[config.mk]
export PLATFORM = asap7
export DESIGN_NAME = cdc_bus_arbiter
export DESIGN_NICKNAME = d
export VERILOG_FILES = /design/src/rtl/cdc_bus_arbiter.sv
export SDC_FILE = /design/constraint.sdc
export NUM_CORES = 1
export LEC_CHECK = 0
export BUFFER_PORTS_ARGS = -buffer_cell BUFx2_ASAP7_75t_R
export CORE_MARGIN = 1
export CORE_UTILIZATION = 49
export CORNER = BC
export DETAILED_ROUTE_END_ITERATION = 12
export PLACE_DENSITY = 0.82
export SLEW_MARGIN = 40
export SYNTH_ARGS = -nofsm -noshare
export SYNTH_HDL_FRONTEND = slang
export SYNTH_SLANG_ARGS = --single-unit
[constraint.sdc]
# times in ps, capacitances in fF
create_clock -name CLK -period 230 [get_ports CLK]
set_clock_uncertainty 20 [all_clocks]
set_input_delay 0 -clock CLK [delete_from_list [all_inputs] [get_ports CLK]]
set_output_delay 0 -clock CLK [all_outputs]
set_load 0.5 [all_outputs]
[src/rtl/cdc_bus_arbiter.sv]
// Source-domain front end for a DATA_SYNC bus synchronizer: round-robin picks one
// requester, holds its word with bus_enable high for HOLD_CYCLES, then idles the enable for a GAP.
module cdc_bus_arbiter #(
    parameter int NUM_REQ     = 2,
    parameter int BUS_WIDTH   = 8,
    parameter int NUM_STAGES  = 2,
    parameter int HOLD_CYCLES = 3,
    parameter int GAP_CYCLES  = 3
) (
    input  logic                         CLK,
    input  logic                         RST,
    input  logic [NUM_REQ-1:0]           req,
    input  logic [NUM_REQ*BUS_WIDTH-1:0] data_in,
    output logic [NUM_REQ-1:0]           grant,
    output logic [BUS_WIDTH-1:0]         unsync_bus,
    output logic                         bus_enable,
    output logic                         busy
);

    localparam int MAX_WIN = (HOLD_CYCLES > GAP_CYCLES) ? HOLD_CYCLES : GAP_CYCLES;
    localparam int CNT_W   = ($clog2(MAX_WIN) < 1) ? 1 : $clog2(MAX_WIN);
    localparam int PTR_W   = $clog2(NUM_REQ);

    typedef enum logic [1:0] {
        IDLE = 2'd0,
        HOLD = 2'd1,
        GAP  = 2'd2
    } state_e;

    // The windows must outlast the downstream synchronizer depth or the far side can miss the enable.
    if (NUM_REQ < 2 || NUM_REQ > 8 || HOLD_CYCLES < NUM_STAGES + 1 || GAP_CYCLES < NUM_STAGES) begin : g_param_check
        $error("cdc_bus_arbiter: illegal parameter combination");
    end

    state_e                 state_q, state_d;
    logic [CNT_W-1:0]       cnt_q, cnt_d;
    logic [PTR_W-1:0]       ptr_q, ptr_d;
    logic [NUM_REQ-1:0]     grant_q, grant_d;
    logic [BUS_WIDTH-1:0]   bus_q, bus_d;
    logic                   en_q, en_d;
    logic [PTR_W-1:0]       idx_s;
    logic [PTR_W-1:0]       win_s;
    logic                   found_s;

    // Round-robin search: first asserted request at or after ptr, wrapping around.
    always_comb begin
        idx_s   = ptr_q;
        win_s   = ptr_q;
        found_s = 1'b0;
        for (int i = 0; i < NUM_REQ; i++) begin
            idx_s = PTR_W'((int'(ptr_q) + i) % NUM_REQ);
            if (!found_s && req[idx_s]) begin
                win_s   = idx_s;
                found_s = 1'b1;
            end else begin
                found_s = found_s;
            end
        end
    end

    // Next-state and next-output logic for the IDLE/HOLD/GAP sequencer.
    always_comb begin
        state_d = state_q;
        cnt_d   = cnt_q;
        ptr_d   = ptr_q;
        grant_d = '0;
        bus_d   = bus_q;
        en_d    = en_q;
        case (state_q)
            IDLE: begin
                if (found_s) begin
                    state_d        = HOLD;
                    bus_d          = data_in[int'(win_s)*BUS_WIDTH +: BUS_WIDTH];
                    en_d           = 1'b1;
                    grant_d[win_s] = 1'b1;
                    cnt_d          = CNT_W'(HOLD_CYCLES - 1);
                    ptr_d          = PTR_W'((int'(win_s) + 1) % NUM_REQ);
                end else begin
                    state_d = IDLE;
                end
            end
            HOLD: begin
                if (cnt_q == '0) begin
                    state_d = GAP;
                    en_d    = 1'b0;
                    cnt_d   = CNT_W'(GAP_CYCLES - 1);
                end else begin
                    cnt_d = cnt_q - CNT_W'(1);
                end
            end
            GAP: begin
                if (cnt_q == '0) begin
                    state_d = IDLE;
                end else begin
                    cnt_d = cnt_q - CNT_W'(1);
                end
            end
            default: begin
                state_d = IDLE;
                en_d    = 1'b0;
                cnt_d   = '0;
            end
        endcase
    end

    // State and output registers; reset abandons any transfer in flight.
    always_ff @(posedge CLK) begin
        if (!RST) begin
            state_q <= IDLE;
            cnt_q   <= '0;
            ptr_q   <= '0;
            grant_q <= '0;
            bus_q   <= '0;
            en_q    <= 1'b0;
        end else begin
            state_q <= state_d;
            cnt_q   <= cnt_d;
            ptr_q   <= ptr_d;
            grant_q <= grant_d;
            bus_q   <= bus_d;
            en_q    <= en_d;
        end
    end

    assign grant      = grant_q;
    assign unsync_bus = bus_q;
    assign bus_enable = en_q;
    assign busy       = (state_q != IDLE);

endmodule

---- Word-level counts from Yosys, hierarchy flattened ----
Index checks and enable logic that the tools add are counted.
storage, ports and cells
  flip-flop bits (word level) ............. 16
  latch bits .............................. 0
  RAM bits ................................ 0
  ROM bits ................................ 0
  bits of input ports ..................... 20
  output and inout bits ................... 12
  logic and storage cells ................. 52
  memories ................................ 0
operators by class
  add/sub/neg operators ................... 3
  $mul .................................... 0
  div/mod/pow operators ................... 0
  magnitude comparators ................... 4
  equal/unequal tests ..................... 6
  shift operators ......................... 1
  mux-type cells .......................... 20
  bitwise logic cells ..................... 1
  reductions and logical operators ........ 11
operators by type and width
  kind                 number
  $shiftx 16x5->8      1
  $pmux 2 s3           2
  $mux 1               11
  $mux 2               5
  $ne 2x2->1 const B   4
  $lt 1x2->1 const B   3
  $reduce_and 2->1     3
  $reduce_and 3->1     2
  $logic_not 2->1      2
  $pmux 1 s3           1
  $add 1x1->1 const B  2
  $eq 2x1->1 const B   1
  $eq 2x2->1 const B   1
  $logic_and 1x1->1    2
  $reduce_bool 2->1    1
  $sub 2x1->2 const B  1
  $demux 1 s1          1
  $ge 1x1->1 const B   1
  $logic_not 1->1      1
  $not 1->1            1

---- Longest topological paths before layout ----
Gate-level depths: netlist of the first run.
  depth after elaboration ................. 10
  mapped depth ............................ 7
  gate-level depth less buffers ........... 5

---- Worst setup path after synthesis of the first run ----
OpenSTA, ideal clock, no wires.
  path type ............................... register to register
  from .................................... register state_q[0]
  to ...................................... register bus_q[1], in the netlist unsync_bus[1]
  arrival time ............................ 144.8 ps
  path slack .............................. 50.0 ps
  cell stages (with the launch flop) ...... 7
  buffers on the path ..................... 2
  clock period less this slack ............ 180.0 ps
  cells stage by stage .................... DFFHQNx1 -> BUFx6f -> AND2x4 -> OA21x2 -> BUFx3 -> OA21x2 -> AND3x2
between the ends
  cells in the longest elaborated chain, start to end .. 2
ends and longest elaborated chain
  item                               RTL line  source
  from (decl)                        35        state_e state_q, state_d;
  from (signal assigned)             116       state_q <= state_d;
  $logic_not 2->1                    69        case (state_q)
  $reduce_and 2->1 (no source line)  --
  to (signal assigned)               120       bus_q <= bus_d;
  to (decl)                          39        logic [BUS_WIDTH-1:0] bus_q, bus_d;
Every way passes these cells.
A chain may end at the register's enable or synchronous reset.

---- Worst setup path after layout of the first run ----
  from .................................... register state_q[0]
  to ...................................... register bus_q[2], in the netlist unsync_bus[2]
The elaborated chain is that of the path after synthesis.

==> out/metrics.csv, run 1 <==
metric,value,unit
status,"finished, final reports clean",
final_common_cell,BUFx2,
cts_setup_buffers,0,
die_w,6.97,µm
layout_common_cells,"BUFx2, INVx1, DFFHQNx1",
hold_violations,0,
grt_use_total,8.92,%
vias,1234,
drv_cap,0,
min_period_over_period,90.9,%
cp.arrival,216,ps
worst_pin_slew,48.7,ps
timing.slew.headroom,84.8,%
cp-end-kind,flip-flop,
cts_tree,built,
wl_per_cell,1.54,µm
powerDensity,17900,nW/µm²
m4_length,27,µm
die_area,48.6,µm²
htreeDepth,1,
dr_wl_m3,175,µm
cts_sinks,16,
drcViolationCount,0,
setup_tns,0,ps
hold_path.class,in2reg,
synth.yosys.seq_area_share,38.5,%
grt_pass1_vias,1251,
grt_max_degree,17,
fmax,4780,MHz
ant_nets,0,
post_cts_resize_count,0,
clkLatencyLatePin,33,ps
wl_m2,104,µm
clk_pin_slew,22,ps
grt_pass1_wl,544,µm
worst_ir_drop_vdd,6.93,mV
rsz0062_at_grt,false,
tritoncts.num_buffers,3,
finalNetCount,201,
syn_inst,97,
core-area,23.9,µm²
dp_hpwl,172,µm
critPathLaunchType,flip-flop,
ys_seq_elements,16,
chipHeight,6.97,µm
holdPathStages,6,
setup_violations,0,
netlist_area,12.1,µm²
io_pins,32,
holdWs,0.842,ps
finalPower,342,µW
leakagePower,12.6,nW
worstSetupPathType,reg2reg,
critPathMaxFanout,16,
synth_cell_type_count,22,
fin_crit,209,ps
worstPathRequired,237,ps
io_buffers,31,
post_drt_via_cell_ratio,5.71,
r2r_slack,21,ps
antenna_cells,0,
layout-drive-gt1-share,70.0,%
avgSynthCellArea,0.125,µm²
reg2reg_depth,7,
yosysWarnings,1,
drt-initial-drc-count,50,
areaGrowthSynthToFinish,57.6,%
hold_buffers,52,
rows,18,
gp_congestion,0.489,
slew_viol_final,0,
synth_nets,117,
clock_path_buffers,2,
initial_core_util,50.7,%
cts_root_buf,BUFx2,
overflow,0,
finalWirelength,333,µm
drt_first_pass_iters,2,
[layout make-up]
type,instances,area (µm²)
inverters,19,0.889
multi-input cells,58,6.11
fillers,105,4.78
well taps,36,1.05
flip-flops and latches,16,4.67
repair buffers,83,6.05
clock buffers,4,0.335
[routing by layer]
layer  share of wire [%]  GRT usage (%)
M2                    31           16.0
M3                    53           19.6
M4                   8.1           2.81
M5                   7.2           4.87
M6                     0              0
M7                     0              0
[worst max-delay path, cell delays in order (launching register included)]
cell and delay, ps:
DFFHQNx1 57, AND2x4 25, INVx5 5, AO21x2 27, OR3x1 20, BUFx2 14
AND3x2 19, BUFx2 13
[logic make-up after synthesis]
logic type	Yosys count	share of synthesized area (%)
buffers and inverters	23	11.1
DFF	16	38.5
AOI/OAI and AO/OA	19	16.6
and+or+nand+nor	35	29.2
xor gates and xnor gates	1	1.32
adders and majority gates	3	3.25
[final timing paths]
check             start            end
max          state_q[0]  unsync_bus[2]
min              req[1]       cnt_q[1]
max reg2reg  state_q[0]  unsync_bus[2]
min reg2reg    cnt_q[1]       cnt_q[1]
[registers in the layout, indices dropped and copies added (netlist names)]
register    flops
cnt_q           2
ptr_q           1
grant           2
unsync_bus      8
bus_enable      1
state_q         2
[stage by stage]
stage                     std cells  utilization, %  worst slack, ps  area (µm²)
final                           216            80.0             20.9        19.1
after global placement          160            62.7             42.2        15.0
after floorplan                  97               -             50.0        12.1
after global routing            216            80.0             18.7        19.1
after CTS                       216            80.0             27.6        19.1
after detailed placement        160            62.7             39.5        15.0
[synthesized netlist by cell type (all sizes together)]
cell type / count / area, µm²
NAND2: 2 / 0.175
OAI21: 1 / 0.117
AND3: 13 / 1.25
OR3: 16 / 1.66
AND4: 2 / 0.219
AO21: 1 / 0.102
OA21: 15 / 1.53
OAI22: 1 / 0.146
DFFHQN: 16 / 4.67
XOR2: 1 / 0.160
OA211: 1 / 0.117
INV: 19 / 0.889
AND2: 2 / 0.233
MAJ: 3 / 0.394
BUF: 4 / 0.452
[where the power goes]
part,leakage (nW),internal (mW),switching (mW)
registers,2.57,0.127,0.00940
clock network,0.217,0.0281,0.0357
logic,9.86,0.0851,0.0570
total,12.6,0.240,0.102
(Power assumes the default switching activity.)
==> inputs of run 2 (changes only) <==
REMOVE_ABC_BUFFERS = 1   (was default)
==> run 2 against run 1 <==
- non-clock buffer count fell by 1
- clock-buffer cell count unchanged
- via count down 5.7%
- routed wire length shrank 13%
- global-route usage down 1.1 points
- setup slack better by 6.5 ps
- first-iteration DRC count fell by 28%
- clock power fell by 2%
- critical path depth did not move
- combinational power is essentially flat
- critical path type unchanged
- critical endpoint is now unsync_bus[7]
- largest power group unchanged
==> out/metrics.csv, run 2 (synthesis gave the netlist of run 1 again) <==
metric,value,unit,change
grt_use_total,7.81,%,-1.1 points
r2r_start,state_q[1],,
htreeDepth,1,,unchanged
vias,1164,,-5.7%
clk_pin_slew,22,ps,about the same
worst_ir_drop_vdd,7.55,mV,+8.9%
grt_pass1_vias,1212,,-3.1%
clock_path_buffers,2,,unchanged
initial_core_util,50.7,%,unchanged
largest_reg_flops,8,,unchanged
wl_per_cell,1.34,µm,-13%
seq_area,4.67,µm²,unchanged
layout_common_cells,"BUFx2, INVx1, DFFHQNx1",,
holdPathStages,4,,-2
worstPathRequired,236,ps,about the same
reg2reg_depth,7,,unchanged
crit_start,state_q[1],,
timing.slew.headroom,85.8,%,+1.0 points
chipHeight,6.97,µm,unchanged
setup_violations,0,,unchanged
antenna_cells,0,,unchanged
r2r_slack,27,ps,+7 ps
clkLatencyLatePin,32,ps,about the same
hold_path.class,in2reg,,
drcViolationCount,0,,unchanged
gp_congestion,0.481,,-1.7%
min_period_over_period,88.1,%,-2.8 points
critPathMaxFanout,16,,unchanged
cts_sinks,16,,unchanged
core-area,23.9,µm²,unchanged
holdCritStartpoint,data_in[12],,
tritoncts.num_buffers,3,,unchanged
critPathLaunchType,flip-flop,,
fin_crit,203,ps,-6.52 ps
min_to,unsync_bus[4],,
rsz0062_at_grt,false,,
die_w,6.97,µm,unchanged
die_area,48.6,µm²,unchanged
fmax,4940,MHz,+3.2%
setup_tns,0,ps,unchanged
slew_viol_final,0,,unchanged
cts_tree,built,,
dr_wl_m3,143,µm,-18%
drt-initial-drc-count,36,,-28%
dp_hpwl,177,µm,+2.9%
cts_root_buf,BUFx2,,
cp.arrival,208,ps,-8 ps
leakagePower,12.6,nW,-0.12%
fillers,120,,+14%
worst_pin_slew,45.4,ps,-3.34 ps
post-place-ws,48.8,ps,+9.37 ps
post_drt_via_cell_ratio,5.41,,-5.2%
drv_cap,0,,unchanged
grt_pass1_wl,501,µm,-7.9%
post_cts_resize_count,0,,unchanged
powerDensity,17800,nW/µm²,-0.40%
status,"finished, final reports clean",,
io_buffers,31,,unchanged
layout-drive-gt1-share,69.8,%,-0.17 points
worst_slack,27.4,ps,+6.52 ps
hold_buffers,50,,-3.8%
ant_nets,0,,unchanged
hold_violations,0,,unchanged
finalWirelength,289,µm,-13%
multiInputGateArea,6.11,µm²,unchanged
m4_length,19,µm,-30%
worstSetupPathType,reg2reg,,
overflow,0,,unchanged
finalNetCount,200,,-0.50%
io_pins,32,,unchanged
wl_m2,102,µm,-1.9%
cts_setup_buffers,0,,unchanged
worstReg2RegEnd,unsync_bus[7],,
finalPower,340,µW,-0.71%
grt_max_degree,17,,unchanged
drt_first_pass_iters,2,,unchanged
rows,18,,unchanged
areaGrowthSynthToFinish,57.2,%,
final_common_cell,BUFx2,,
holdWs,1.31,ps,+0.465 ps
cp-end-kind,flip-flop,,
==> run 2: cell types whose count changed in the layout (fill, tap and decap cells not counted) <==
cell,previous run,this run
BUFx3,0,1
BUFx2,86,84
==> run 2: where the power goes <==
part / internal (mW) / leakage (nW) / total [mW] / switching, mW
registers: 0.127 / 2.57 / 0.135 / 0.00781
logic: 0.0854 / 9.85 / 0.143 / 0.0572
clock network: 0.0281 / 0.217 / 0.0625 / 0.0343
==> run 2: worst max path at each step <==
stage / end / cells after the start
floorplan: unsync_bus[0] / 5
global placement: unsync_bus[2] / 5
detailed placement: unsync_bus[0] / 5
CTS: unsync_bus[7] / 7
global route: unsync_bus[3] / 7
finish: unsync_bus[7] / 7
==> run 2: stage by stage <==
step	instance area, µm²	utilization, %	std cells
2_1_floorplan	11.7	-	93
3_3_place_gp	15.1	63.1	161
3_5_place_dp	15.1	63.1	161
4_1_cts	19.0	79.7	215
5_1_grt	19.0	79.7	215
6_report	19.0	79.7	215
==> run 2: layout make-up <==
type	instances	area share [%]
sequential	16	24.5
multi-input combinational	58	32.1
clock buffer	4	1.76
timing repair buffer	82	31.5
tap	36	5.51
inverter	19	4.67
==> run 2: routing by layer <==
metal,part of all wire (%),up-vias,global-route usage [%]
M6,0,0,0
M5,8.0,0,4.43
M2,35,583,15.6
M7,0,-,0
M3,49,67,16.4
M1,-,488,-
M4,6.6,26,1.62
==> run 2: critical path, stage by stage, from the launching register on <==
cell and delay [ps]:
DFFHQNx1 51, AND2x4 24, INVx5 5, AO21x2 27, OR3x1 19, BUFx2 13, AND3x2 19, BUFx2 13
==> inputs of run 3 (changes only) <==
--- a/config.mk
+++ b/config.mk
@@ -12,3 +12,3 @@
 export DETAILED_ROUTE_END_ITERATION = 12
-export PLACE_DENSITY = 0.82
+export PLACE_DENSITY = 0.78
 export REMOVE_ABC_BUFFERS = 1
==> constraint.sdc (replaced) <==
# times in ps, capacitances in fF
create_clock -name CLK -period 230 [get_ports CLK]
set_clock_uncertainty 20 [all_clocks]
set_input_delay 46 -clock CLK [delete_from_list [all_inputs] [get_ports CLK]]
set_output_delay 46 -clock CLK [all_outputs]
set_load 0.5 [all_outputs]
==> run 3 against run 2 <==
- critical path depth is 4 lower
- sequential share of layout area rose by 5.8 points
- power down 8.4%
- clock-buffer cell count stayed put
- combinational power down 20%
==> out/metrics.csv, run 3 (synthesis gave the netlist of run 1 again) <==
metric,value,unit,change
status,"finished, final reports clean",,
drt-initial-drc-count,34,,-5.6%
tritoncts.num_buffers,3,,unchanged
seq_area,4.67,µm²,unchanged
grt_pass1_wl,397,µm,-21%
cp_top_family,flip-flops,,
clk_pin_slew,22,ps,about the same
final_common_cell,BUFx2,,
fin_crit,190,ps,-12.4 ps
post_drt_via_cell_ratio,5.69,,+5.1%
io_pins,32,,unchanged
drt_first_pass_iters,2,,unchanged
drcViolationCount,0,,unchanged
grt_pass1_vias,984,,-19%
wl_m2,88,µm,-14%
core-area,23.9,µm²,unchanged
p_int,219,µW,-8.7%
power_frac_comb,36.5,%,-5.5 points
critPathLaunchType,flip-flop,,
cp.arrival,124,ps,-84 ps
cts_setup_buffers,0,,unchanged
max_stage_delay,51,ps,about the same
cts_root_buf,BUFx2,,
rsz0062_at_grt,false,,
drv_cap,0,,unchanged
final_util,64.5,%,-15 points
hold_path.class,in2reg,,
setup_tns,0,ps,unchanged
cp-end-kind,primary output,,
fillers,130,,+8.3%
swShare,29.5,%,+0.21 points
ant_nets,0,,unchanged
chipHeight,6.97,µm,unchanged
dp_hpwl,177,µm,unchanged
m4_length,13,µm,-32%
initial_core_util,50.7,%,unchanged
grt_max_degree,17,,unchanged
worstSetupPathType,reg2out,,
gp_congestion,0.487,,+1.3%
antenna_cells,0,,unchanged
hold_violations,0,,unchanged
multiInputGateArea,6.11,µm²,unchanged
path_cells,"AND2x4, INVx5, BUFx2",,
holdWs,18.6,ps,+17.3 ps
areaGrowthSynthToFinish,27.1,%,
worst_pin_slew,43.3,ps,-2.06 ps
finalWirelength,230,µm,-20%
slowest_stage,DFFHQNx1,,
pwr-share-seq,43.3,%,+3.7 points
rows,18,,unchanged
layout-drive-gt1-share,58.1,%,-12 points
overflow,0,,unchanged
largest_reg_flops,8,,unchanged
powerDensity,20200,nW/µm²,+13%
critPathMaxFanout,5,,-11
vias,939,,-19%
slew_viol_final,0,,unchanged
setup_violations,0,,unchanged
grt_use_total,6.26,%,-1.6 points
clock_path_buffers,2,,unchanged
post_cts_resize_count,0,,unchanged
layout_common_cells,"BUFx2, INVx1, DFFHQNx1",,
htreeDepth,1,,unchanged
stdcell_area,15.4,µm²,-19%
cts_tree,built,,
worstPathRequired,164,ps,-72 ps
worst_ir_drop_vdd,6.06,mV,-20%
finalPower,311,µW,-8.4%
switchingPower,91.7,µW,-7.7%
die_w,6.97,µm,unchanged
min_period_over_period,82.7,%,-5.4 points
cts_sinks,16,,unchanged
finalNetCount,150,,-25%
die_area,48.6,µm²,unchanged
timing.slew.headroom,86.5,%,+0.64 points
clkPwrFrac,20.2,%,+1.8 points
crit_buf_inv,2,,-1
hold_buffers,0,,-100%
fmax,5260,MHz,+6.5%
wl_per_cell,1.39,µm,+3.7%
leakagePower,10.1,nW,-20%
dr_wl_m3,107,µm,-25%
postPlaceCellArea,15.1,µm²,unchanged
clkLatencyLatePin,32,ps,about the same
io_buffers,31,,unchanged
r2r_slack,48,ps,+21 ps
run 3: final timing paths:
check	startpoint	end	cells after the start
max	state_q[1]	busy	3
min	data_in[5]	unsync_bus[5]	3
max reg2reg	state_q[1]	unsync_bus[0]	5
min reg2reg	cnt_q[1]	cnt_q[1]	2
run 3: worst register-to-register path, delay by kind of cell, from the launching register on:
kind | cells | stage delay (ps)
compound gates | 1 | 31
buf+inv | 1 | 5
flops | 1 | 52
simple gates | 3 | 75
run 3: layout make-up:
class                      instances  area share [%]
timing repair buffer              32            15.2
sequential                        16            30.3
inverter                          19            5.78
multi-input combinational         58            39.7
clock buffer                       4            2.18
tap                               36            6.82
run 3: power by group through the flow:
stage | clock network (mW) | registers [mW] | logic (mW)
after global placement | 0 | 0.139 | 0.113
after detailed placement | 0 | 0.139 | 0.114
final | 0.0629 | 0.135 | 0.114
after CTS | 0.0640 | 0.135 | 0.114
after global routing | 0.0666 | 0.135 | 0.119
after floorplan | 0 | 0.139 | 0.0825
run 3: stage by stage:
step                      std cells  setup WS [ps]
after detailed placement        161           41.7
final                           165           39.8
after floorplan                  93           46.6
after global routing            165           35.7
after global placement          161           44.8
after CTS                       165           38.9
run 3: layer usage:
layer  up-vias  share of wire, %  track usage [%]
M6           0                 0                0
M2         480                38             13.8
M5           0               8.7             4.00
M7           -                 0                0
M4          22               5.7             1.87
M3          49                47             11.3
M1         388                 -                -
